[src/rtl/interpolate16.sv]
// rtl/interpolate16.sv - linear 1:16 interpolator from low-rate unsigned samples to tick-rate output
//
// Purpose: takes IN_W-bit unsigned samples over a valid/ready handshake and, on each
// external tick, emits an OUT_W-bit sample that ramps linearly from the previous input
// sample to the current one over 2^LOG2_R ticks. A one-deep pending slot lets the
// source run ahead by one sample.
//
// Ports:
//   clk           system clock, posedge
//   rst_n         asynchronous active-low reset
//   sample        low-rate input sample
//   sample_valid  sample offered this cycle
//   sample_ready  block can accept (registered, no path from tick)
//   tick          one-cycle output-rate strobe
//   out_sample    interpolated output, registered
//   out_valid     one-cycle pulse, out_sample updated
//   underrun      one-cycle pulse, segment ended with no new sample available

module interpolate16 #(
    parameter int IN_W   = 16,
    parameter int OUT_W  = 12,
    parameter int LOG2_R = 4
) (
    input  logic             clk,
    input  logic             rst_n,
    input  logic [IN_W-1:0]  sample,
    input  logic             sample_valid,
    output logic             sample_ready,
    input  logic             tick,
    output logic [OUT_W-1:0] out_sample,
    output logic             out_valid,
    output logic             underrun
);

    localparam int SHIFT = LOG2_R + IN_W - OUT_W;
    localparam int ACC_W = IN_W + LOG2_R + 2;
    localparam int SCL_W = ACC_W - SHIFT;
    localparam logic [ACC_W-1:0] RND  = {{(ACC_W-1){1'b0}}, 1'b1} << (SHIFT - 1);
    localparam logic [SCL_W-1:0] MAXV = {{(SCL_W-OUT_W){1'b0}}, {OUT_W{1'b1}}};

    typedef enum logic {IDLE, RUN} state_t;

    state_t             state, state_nxt;
    logic [IN_W-1:0]    prev, prev_nxt;
    logic [IN_W-1:0]    cur, cur_nxt;
    logic [IN_W-1:0]    pend, pend_nxt;
    logic               pend_full, pend_full_nxt;
    logic [LOG2_R-1:0]  phase, phase_nxt;
    logic [OUT_W-1:0]   out_sample_nxt;
    logic               out_valid_nxt;
    logic               underrun_nxt;
    logic               ready_q;

    // ready is held in its own flop so it is 0 during reset and rises on the
    // first clock afterwards, while still tracking !pend_full one-for-one.
    assign sample_ready = ready_q;

    // acc = prev*2^LOG2_R + (cur-prev)*phase; the signed difference keeps
    // descending ramps exact, and the sum is never negative.
    logic signed [IN_W:0]    diff;
    logic signed [ACC_W-1:0] base, diff_w, phase_w, prod, acc;
    logic        [ACC_W-1:0] rnd;
    logic        [SCL_W-1:0] scaled;
    logic        [OUT_W-1:0] sat;

    assign diff    = {1'b0, cur} - {1'b0, prev};
    assign base    = {2'b00, prev, {LOG2_R{1'b0}}};
    assign diff_w  = {{(ACC_W-IN_W-1){diff[IN_W]}}, diff};
    assign phase_w = {{(ACC_W-LOG2_R){1'b0}}, phase};
    assign prod    = diff_w * phase_w;
    assign acc     = base + prod;
    assign rnd     = $unsigned(acc) + RND;
    assign scaled  = rnd[ACC_W-1:SHIFT];
    // Rounding can carry a full-scale input past OUT_W bits; clamp instead of wrapping.
    assign sat     = (scaled > MAXV) ? {OUT_W{1'b1}} : scaled[OUT_W-1:0];

    logic accept, seg_end;
    assign accept  = sample_valid && ready_q;
    assign seg_end = tick && (phase == {LOG2_R{1'b1}});

    always_comb begin
        state_nxt      = state;
        prev_nxt       = prev;
        cur_nxt        = cur;
        pend_nxt       = pend;
        pend_full_nxt  = pend_full;
        phase_nxt      = phase;
        out_sample_nxt = out_sample;
        out_valid_nxt  = 1'b0;
        underrun_nxt   = 1'b0;
        case (state)
            IDLE: begin
                if (accept) begin
                    prev_nxt  = sample;
                    cur_nxt   = sample;
                    phase_nxt = '0;
                    state_nxt = RUN;
                end
            end
            RUN: begin
                if (tick) begin
                    out_sample_nxt = sat;
                    out_valid_nxt  = 1'b1;
                    phase_nxt      = phase + 1'b1;
                end
                if (seg_end) begin
                    prev_nxt = cur;
                    if (pend_full) begin
                        cur_nxt       = pend;
                        pend_full_nxt = 1'b0;
                    end else if (accept) begin
                        // Sample arriving exactly at the boundary bypasses the pending slot.
                        cur_nxt = sample;
                    end else begin
                        underrun_nxt = 1'b1;
                    end
                end else if (accept) begin
                    pend_nxt      = sample;
                    pend_full_nxt = 1'b1;
                end
            end
            default: state_nxt = IDLE;
        endcase
    end

    always_ff @(posedge clk or negedge rst_n) begin
        if (!rst_n) begin
            state <= IDLE;
        end else begin
            state <= state_nxt;
        end
    end

    always_ff @(posedge clk or negedge rst_n) begin
        if (!rst_n) begin
            prev       <= '0;
            cur        <= '0;
            pend       <= '0;
            pend_full  <= 1'b0;
            phase      <= '0;
            out_sample <= '0;
            out_valid  <= 1'b0;
            underrun   <= 1'b0;
            ready_q    <= 1'b0;
        end else begin
            prev       <= prev_nxt;
            cur        <= cur_nxt;
            pend       <= pend_nxt;
            pend_full  <= pend_full_nxt;
            phase      <= phase_nxt;
            out_sample <= out_sample_nxt;
            out_valid  <= out_valid_nxt;
            underrun   <= underrun_nxt;
            ready_q    <= !pend_full_nxt;
        end
    end

endmodule
[config.mk]
export PLATFORM = ihp-sg13g2
export DESIGN_NAME = interpolate16
export DESIGN_NICKNAME = d
export VERILOG_FILES = /design/src/rtl/interpolate16.sv
export SDC_FILE = /design/constraint.sdc
export NUM_CORES = 1
export LEC_CHECK = 0
export BUFFER_PORTS_ARGS = -buffer_cell sg13g2_buf_2
export CAP_MARGIN = 40
export CORE_MARGIN = 25
export CORE_UTILIZATION = 65
export CTS_CLUSTER_SIZE = 6
export DETAILED_ROUTE_END_ITERATION = 6
export PLACE_DENSITY = 0.88
export RECOVER_POWER = 100
export SLEW_MARGIN = 20
export SYNTH_ARGS = -nofsm -noshare
export SYNTH_HDL_FRONTEND = slang
export SYNTH_SLANG_ARGS = --single-unit
[constraint.sdc]
create_clock -name clk -period 4.3 [get_ports clk]
set_clock_uncertainty 0.15 [all_clocks]
set_input_delay 0.86 -clock clk [delete_from_list [all_inputs] [get_ports clk]]
set_output_delay 0.86 -clock clk [all_outputs]
set_load 0.05 [all_outputs]
==> reports/qor.csv, run 1 <==
metric;value;unit
status;finished with violations;
violations;max-fanout violations;
min_period_over_period;94.9;%
track_usage;10.4;%
drv_fanout;1;
reg2reg_setup_slack;0.22;ns
drtIter0Drc;822;
taps;0;
drt-pass1-iter-count;5;
gr-usage-metal4;0.336;%
htree_levels;4;
crit_type;reg2reg;
finalSetupTns;0;ns
crit_family;compound AO/OA/AOI/OAI gates;
tritoncts;built;
diodes;0;
cp_max_fo;7;
die_area;42000;um2
synth.largest_area_cell;dfrbpq_1;
fin_nets;1386;
root_buffer;buf_8;
synth-seq-cells;69;
busiest_layer;Metal2;
slew_headroom;85.4;%
clk_latency;0.30;ns
synth_cells;1308;
worstReg2RegStart;prev[0]$_DFFE_PN0P_;
use_metal3;16.9;%
synthToLayoutAreaGrowth;6.10;%
yosysWarnings;1;
setup_violations;0;
yosys-top-cells-area;dfrbpq_1 22%, xnor2_1 6.9%, o21ai_1 6.5%;
viasPerCell;6.97;
ant_nets;0;
antenna_found_initial;0;
vias;9582;
die_w;205;um
syn_area_per_cell;11.9;um2
synth_seq_area_share;21.7;%
syn_nets;1328;
fp.dieH;205;um
io_buffers;34;
hold_ws;0.143;ns
crit_chain;nor2b_2 -> a221oi_1 -> buf_1 -> o21ai_1 -> buf_2 -> buf_1 -> a21o_1 -> a221oi_1 -> buf_1 -> mux2_1 -> xnor2_1 -> xnor2_1 -> a22oi_1 -> xor2_1 -> xnor2_1 -> a21oi_1 -> o21ai_1 -> nand3_1 -> o21ai_1 -> buf_1 -> a221oi_1 -> nor2b_1 -> xor2_1 -> a22oi_1;
cp_data_arrival_time;4.10;ns
ys.flop_type;dfrbpq_1;
rows;40;
grt_pass1_vias;9102;
grt-ovfl-total;0;
startpoint;prev[0]$_DFFE_PN0P_;
cp_common_cell;buf_1;
ys_types;36;
wire_per_inst;24.1;um
metal2_usage;25.1;%
dp_hpwl;24900;um
holdBufCountCts;0;
num_io_pins;35;
ys_top_cells_by_count;131 x nor2_1, 112 x o21ai_1, 110 x nand2_1;
place_area;15500;um2
hold_viol;0;
cp-start-kind;flop;
routed_wl;33100;um
synth_top_area_share;21.7;%
globalplace.congestion;0.500;
maxCapViolations;0;
initial_core_util;67.0;%
slew_viol_final;0;
cts_buffers;17;
required;4.32;ns
drive_above_1_share;4.87;%
route.detailed.drc;0;
min_from;out_sample[5]$_DFFE_PN0P_;
finalInstanceArea;16600;um2
grt_pass1_wl;53500;um
netlist_area;15600;um2
grt_max_degree;17;
clk_pin_slew;0.03;ns
finalCoreUtilization;71.1;%
worst_pin_slew;0.366;ns
worst-path-buf-inv;5;
cts_sinks;69;
crit_slowest_cell;a221oi_1;
num-fill-cells;1158;
hp-class;reg2reg;
min_period;4.08;ns
coreArea;23300;um2
yosysMostFrequentCell;nor2_1;
critPathCaptureType;flop;
critical_path.max_stage_delay;0.30;ns
fmax;245;MHz
clockBufferDepth;2;
==> per-stage QoR <==
stage / std cells / setup slack (ns)
2_1_floorplan: 1308 / 0.843
3_5_place_dp: 1310 / 0.0825
6_report: 1375 / 0.218
4_1_cts: 1338 / 0.0341
3_3_place_gp: 1310 / 0.343
5_1_grt: 1375 / -0.0417
==> tightest hold or removal path, stage by stage (launching register included) <==
cell	delay, ns
dfrbpq_1	0.17
inv_1	0.03
a22oi_1	0.05
==> registers in the layout, indices dropped and copies added (netlist names) <==
name / count
cur: 16
pend: 16
prev: 16
out_sample: 12
phase: 4
out_valid: 1
pend_full: 1
sample_ready: 1
state: 1
underrun: 1
==> repair_timing <==
item / 4_1_cts / 5_1_grt
resized for setup: 0 / 6
setup buffers: 0 / 37
endpoints found under the setup margin: 0 / 12
==> layout make-up <==
cell class / count / area (um2) / area share [%]
multi-input cells: 1055 / 10800 / 65.2
inverters: 57 / 310 / 1.87
repair buffers: 166 / 1260 / 7.61
clock inverters: 11 / 59.9 / 0.362
clock buffers: 17 / 749 / 4.52
flip-flops and latches: 69 / 3380 / 20.4
==> layout by cell type (no fill, tap or decap), types with 3 or more instances in the layout <==
cell and n:
and2_1 30, or2_1 20, dfrbpq_1 69, a21oi_1 107, o21ai_1 112, a22oi_1 62, or3_1 11, nor4_1 10
a21o_1 25, nor2_2 3, a221oi_1 36, and4_1 11, nand2_2 4, nand2_1 110, inv_1 68, buf_1 135
nand4_1 36, nor3_1 38, nand3_1 75, nor2_1 130, buf_16 16, mux2_1 35, and3_1 11, buf_2 31
nand2b_1 31, nor2b_1 28, nand3b_1 9, xnor2_1 74, xor2_1 27, or4_1 8, nor4_2 3
==> worst paths after layout <==
check / end / depth (start not counted)
worst max-delay path: out_sample[8]$_DFFE_PN0P_ / 24
worst min-delay path: out_sample[5]$_DFFE_PN0P_ / 2
worst max register to register: out_sample[8]$_DFFE_PN0P_ / 24
worst min register to register: out_sample[5]$_DFFE_PN0P_ / 2
max in group asynchronous: prev[3]$_DFFE_PN0P_ / 4
min in group asynchronous: pend[12]$_DFFE_PN0P_ / 1
==> routing by layer <==
metal   routed length, um  up-vias
Metal4               2230       17
Metal1                  -     4757
Metal5                149        -
Metal2              15900     4347
Metal3              14900      461
==> kinds of logic (layout without fill, tap and decap cells) <==
kind of cell,after synthesis,in the layout,share of synthesized area [%]
xor+xnor,101,101,9.39
buf+inv,184,251,9.24
simple gates,575,575,33.0
mux,35,35,4.07
compound gates,344,344,22.6
flops,69,69,21.7
Power of run 1 is not shown: default switching activity piles up to over one toggle a cycle in this logic, so the estimate is an artifact.
==> run 2: changes to the inputs <==
--- a/config.mk
+++ b/config.mk
@@ -11,7 +11,7 @@
 export CORE_UTILIZATION = 65
 export CTS_CLUSTER_SIZE = 6
 export DETAILED_ROUTE_END_ITERATION = 6
-export PLACE_DENSITY = 0.88
+export PLACE_DENSITY = 0.84
 export RECOVER_POWER = 100
 export SLEW_MARGIN = 20
 export SYNTH_ARGS = -nofsm -noshare
==> reports/qor.csv, run 2 (same netlist as run 1, synthesis figures left out) <==
metric;value;unit;change
required;4.32;ns;about the same
min_period;4.00;ns;was 4.08 ns
status;finished with violations;;unchanged
coreArea;23300;um2;unchanged
hp-class;reg2reg;;unchanged
place_area;15500;um2;about the same
drive_above_1_share;4.74;%;was 4.87%
routed_wl;32700;um;was 33100 um
reg_top3;cur (16), pend (16), prev (16);;unchanged
fp.dieH;205;um;unchanged
grt_pass1_vias;9112;;was 9102
cts_buffers;17;;unchanged
die_area;42000;um2;unchanged
cp-start-kind;flop;;unchanged
die_w;205;um;unchanged
antenna_found_initial;0;;unchanged
dp_hpwl;25000;um;was 24900 um
slew_headroom;84.7;%;was 85.4%
setup_violations;0;;unchanged
hold_viol;0;;unchanged
track_usage;10.2;%;was 10.4%
crit_slowest_cell;a221oi_1;;unchanged
num-fill-cells;1178;;was 1158
worst-path-buf-inv;2;;was 5
violations;max-fanout violations;;unchanged
viasPerCell;6.91;;was 6.97
r2r_end;out_sample[4]$_DFFE_PN0P_;;was out_sample[8]$_DFFE_PN0P_
hold_ws;0.141;ns;was 0.143 ns
vias;9486;;was 9582
grt_max_degree;17;;unchanged
globalplace.congestion;0.523;;was 0.500
htree_levels;4;;unchanged
holdBufCountCts;0;;unchanged
grt_pass1_wl;53100;um;was 53500 um
grt-ovfl-total;0;;unchanged
taps;0;;unchanged
crit_chain;nand2b_1 -> a21o_1 -> a221oi_1 -> a21oi_1 -> a22oi_1 -> buf_1 -> mux2_1 -> xnor2_1 -> xnor2_1 -> a22oi_1 -> nand2_1 -> xnor2_1 -> xnor2_1 -> xnor2_1 -> or3_2 -> nor3_1 -> a221oi_1 -> nand2_2 -> a21oi_2 -> buf_2 -> a22oi_1;;was nor2b_2 -> a221oi_1 -> buf_1 -> o21ai_1 -> buf_2 -> buf_1 -> a21o_1 -> a221oi_1 -> buf_1 -> mux2_1 -> xnor2_1 -> xnor2_1 -> a22oi_1 -> xor2_1 -> xnor2_1 -> a21oi_1 -> o21ai_1 -> nand3_1 -> o21ai_1 -> buf_1 -> a221oi_1 -> nor2b_1 -> xor2_1 -> a22oi_1
dr.max_layer_used;Metal5;;unchanged
drv_fanout;1;;unchanged
root_buffer;buf_8;;unchanged
finalInstanceArea;16600;um2;about the same
finalCoreUtilization;71.1;%;about the same
fin_nets;1383;;was 1386
wl_metal2;15500;um;was 15900 um
cp_common_cell;xnor2_1;;was buf_1
clockBufferDepth;2;;unchanged
clk_pin_slew;0.03;ns;about the same
critical_path.max_stage_delay;0.34;ns;was 0.30 ns
layout_commonest_cell;buf_1;;unchanged
finalSetupTns;0;ns;unchanged
whs_endpoint;out_sample[7]$_DFFE_PN0P_;;was out_sample[5]$_DFFE_PN0P_
drt-pass1-iter-count;5;;unchanged
dr_wl_metal3;15100;um;was 14900 um
num_io_pins;35;;unchanged
min_period_over_period;92.9;%;was 94.9%
initial_core_util;67.0;%;unchanged
reg2regPathDepth;21;;was 24
min_from;out_sample[7]$_DFFE_PN0P_;;was out_sample[5]$_DFFE_PN0P_
diodes;0;;unchanged
rows;40;;unchanged
worst_pin_slew;0.384;ns;was 0.366 ns
drtIter0Drc;806;;was 822
critPathCaptureType;flop;;unchanged
crit_family;compound AO/OA/AOI/OAI gates;;unchanged
worstReg2RegStart;cur[8]$_DFFE_PN0P_;;was prev[0]$_DFFE_PN0P_
io_buffers;34;;unchanged
layout_common_cells;136 x buf_1, 131 x nor2_1, 112 x o21ai_1;;was 135 x buf_1, 130 x nor2_1, 112 x o21ai_1
metal4_length;1960;um;was 2230 um
route.detailed.drc;0;;unchanged
ant_nets;0;;unchanged
clk_latency;0.31;ns;was 0.30 ns
reg2reg_setup_slack;0.30;ns;was 0.22 ns
slew_viol_final;0;;unchanged
cp_data_arrival_time;4.01;ns;was 4.10 ns
wire_per_inst;23.8;um;was 24.1 um
cts_sinks;69;;unchanged
whs_path_depth;2;;unchanged
cp_max_fo;8;;was 7
tritoncts;built;;unchanged
maxCapViolations;0;;unchanged
fmax;250;MHz;was 245 MHz
crit_type;reg2reg;;unchanged
synthToLayoutAreaGrowth;6.08;%;was 6.10%
## run 2: cell types whose count changed in the layout (fill, tap and decap cells not counted), sizes merged
| cell | before | now |
|---|---|---|
| buf | 183 | 180 |
## run 2: worst max path at each step
stage	from	endpoint	slack (ns)	depth (start not counted)
6_report	cur[8]$_DFFE_PN0P_	out_sample[4]$_DFFE_PN0P_	0.30	21
5_1_grt	prev[0]$_DFFE_PN0P_	out_sample[4]$_DFFE_PN0P_	-0.05	24
4_1_cts	cur[4]$_DFFE_PN0P_	out_sample[4]$_DFFE_PN0P_	0.11	21
3_5_place_dp	cur[4]$_DFFE_PN0P_	out_sample[4]$_DFFE_PN0P_	0.18	21
3_3_place_gp	cur[4]$_DFFE_PN0P_	out_sample[2]$_DFFE_PN0P_	0.29	21
2_1_floorplan	prev[1]$_DFFE_PN0P_	out_sample[10]$_DFFE_PN0P_	0.84	26
## run 2: per-layer routing
metal   up-vias  GRT usage (%)
Metal1     4756              -
Metal2     4352           24.1
Metal3      362           17.2
Metal4       16          0.420
Metal5        -              0
## run 2: timing repair
action / in CTS / in global routing
setup buffers: 0 / 35
endpoints found under the hold margin: 0 / 0
endpoints found under the setup margin: 0 / 12
gates resized for setup: 0 / 7
## run 2: worst min-delay path, stage by stage, from the launching register on
cell and delay [ns]:
dfrbpq_1 0.17, inv_1 0.03, a22oi_1 0.05
## run 2: stage by stage
stage | setup WS (ns) | std cells
floorplan | 0.843 | 1308
global placement | 0.290 | 1309
detailed placement | 0.177 | 1309
CTS | 0.113 | 1337
global route | -0.0455 | 1372
finish | 0.303 | 1372
## run 2: final cells by class
| type | instances | area (um2) | area share, % |
|---|---|---|---|
| clock inverter | 11 | 59.9 | 0.362 |
| clock buffer | 17 | 749 | 4.53 |
| timing repair buffer | 163 | 1240 | 7.47 |
| sequential | 69 | 3380 | 20.4 |
| multi-input combinational | 1055 | 10800 | 65.4 |
| inverter | 57 | 310 | 1.87 |
Power of run 2 is left out for the same reason.
==> run 3: changes to the inputs <==
--- a/config.mk
+++ b/config.mk
@@ -12,7 +12,7 @@
 export CTS_CLUSTER_SIZE = 6
 export DETAILED_ROUTE_END_ITERATION = 6
 export PLACE_DENSITY = 0.84
-export RECOVER_POWER = 100
+export RECOVER_POWER = 25
 export SLEW_MARGIN = 20
 export SYNTH_ARGS = -nofsm -noshare
 export SYNTH_HDL_FRONTEND = slang
==> constraint.sdc (replaced) <==
create_clock -name clk -period 3.75 [get_ports clk]
set_clock_uncertainty 0.15 [all_clocks]
set_input_delay 0.75 -clock clk [delete_from_list [all_inputs] [get_ports clk]]
set_output_delay 0.75 -clock clk [all_outputs]
set_load 0.05 [all_outputs]
==> reports/qor.csv, run 3 (same netlist as run 1, synthesis figures left out) <==
metric;value;unit;change
diodes;0;;unchanged
holdBufCountCts;0;;unchanged
route.detailed.drc;0;;unchanged
finalSetupTns;0;ns;unchanged
initial_core_util;67.0;%;unchanged
worst_pin_slew;0.351;ns;was 0.384 ns
grt_pass1_wl;54900;um;was 53100 um
cts_sinks;69;;unchanged
clockBufferDepth;2;;unchanged
grt_max_degree;17;;unchanged
clk_pin_slew;0.03;ns;about the same
dp_hpwl;25400;um;was 25000 um
wire_per_inst;23.4;um;was 23.8 um
setup_violations;0;;unchanged
rows;40;;unchanged
violations;max-fanout violations;;unchanged
globalplace.congestion;0.510;;was 0.523
crit_type;reg2reg;;unchanged
ant_nets;0;;unchanged
min_period;3.73;ns;was 4.00 ns
io_buffers;34;;unchanged
grt_pass1_vias;9364;;was 9112
maxCapViolations;0;;unchanged
clk_latency;0.30;ns;was 0.31 ns
tritoncts;built;;unchanged
drv_fanout;1;;unchanged
regArea;3390;um2;was 3380 um2
layout_commonest_cell;buf_1;;unchanged
routed_wl;34300;um;was 32700 um
cp-start-kind;flop;;unchanged
cts_buffers;17;;unchanged
die_area;42000;um2;unchanged
cp_data_arrival_time;3.74;ns;was 4.01 ns
required;3.77;ns;was 4.32 ns
slew_headroom;86.0;%;was 84.7%
synthToLayoutAreaGrowth;11.0;%;was 6.08%
critPathCaptureType;flop;;unchanged
antenna_found_initial;0;;unchanged
min_period_over_period;99.4;%;was 92.9%
grt-ovfl-total;0;;unchanged
drive_above_1_share;7.32;%;was 4.74%
fp.dieH;205;um;unchanged
drtIter0Drc;802;;was 806
root_buffer;buf_8;;unchanged
fmax;268;MHz;was 250 MHz
cp_max_fo;8;;unchanged
post-place-cells;1354;;was 1309
layout_common_cells;195 x buf_1, 130 x nor2_1, 112 x o21ai_1;;was 136 x buf_1, 131 x nor2_1, 112 x o21ai_1
fin_nets;1473;;was 1383
stdcell_count;1462;;was 1372
reg_top3;cur (16), pend (16), prev (16);;unchanged
grt_setup_unrepaired;true;;
hp-class;reg2reg;;unchanged
num_io_pins;35;;unchanged
hold_viol;0;;unchanged
taps;0;;unchanged
vias;10000;;was 9486
drt-pass1-iter-count;5;;unchanged
slew_viol_final;0;;unchanged
coreArea;23300;um2;unchanged
die_w;205;um;unchanged
track_usage;10.5;%;was 10.2%
viasPerCell;6.85;;was 6.91
htree_levels;4;;unchanged
status;finished with violations;;unchanged
multi_input_area;10800;um2;about the same
num-fill-cells;1152;;was 1178
## run 3: worst max-delay path, cell delays in order (launching register included)
cell and delay (ns):
dfrbpq_1 0.23, inv_1 0.10, a221oi_1 0.13, nor4_2 0.21, buf_2 0.16, buf_1 0.14, and2_1 0.16, a221oi_1 0.12
o21ai_1 0.20, xnor2_1 0.20, xnor2_1 0.15, xnor2_1 0.14, a221oi_1 0.19, nor3_2 0.09, buf_1 0.10, nand3_1 0.06
nand3_1 0.13, or4_1 0.26, o21ai_1 0.17, a221oi_1 0.15, nand2_2 0.06, a21oi_2 0.09, buf_8 0.11, a22oi_1 0.07
## run 3: stage by stage
stage	worst slack [ns]	instance area [um2]	util, %	hold slack, ns
2_1_floorplan	0.293	15600	-	0.150
5_1_grt	-0.286	17300	74.4	0.160
4_1_cts	0.00100	16800	72.2	0.148
6_report	0.0237	17300	74.4	0.143
3_5_place_dp	-0.221	15800	67.8	0.138
3_3_place_gp	-0.0663	15800	67.8	0.135
## run 3: layout make-up
class                   count  share of cell area, %
inverters                  57                   1.79
clock buffers              17                   4.32
multi-input cells        1055                   62.6
repair buffers            253                   11.4
clock inverters            11                  0.346
flip-flops and latches     69                   19.5
## run 3: final timing paths
check	end	slack, ns	from	cells past startpoint
min in group asynchronous	cur[15]$_DFFE_PN0P_	0.69	rst_n	2
hold / removal	out_sample[6]$_DFFE_PN0P_	0.14	out_sample[6]$_DFFE_PN0P_	2
setup / recovery	out_sample[1]$_DFFE_PN0P_	0.02	cur[6]$_DFFE_PN0P_	23
max in group asynchronous	out_sample[1]$_DFFE_PN0P_	2.19	rst_n	4
hold reg to reg	out_sample[6]$_DFFE_PN0P_	0.14	out_sample[6]$_DFFE_PN0P_	2
setup reg to reg	out_sample[1]$_DFFE_PN0P_	0.02	cur[6]$_DFFE_PN0P_	23
## run 3: metal layers
layer	up-vias	wire length, um	track usage (%)
Metal5	-	103	0.0415
Metal4	19	2630	0.420
Metal3	513	15200	17.2
Metal2	4544	16300	25.4
Metal1	4937	-	-
## run 3: timing repair
| action | in CTS | in global routing |
|---|---|---|
| pin swaps | 17 | 59 |
| setup buffers | 26 | 54 |
| cloned | 0 | 0 |
| endpoints found under the setup margin | 12 | 12 |
| resized for setup | 5 | 22 |
Power of run 3 is left out for the same reason.
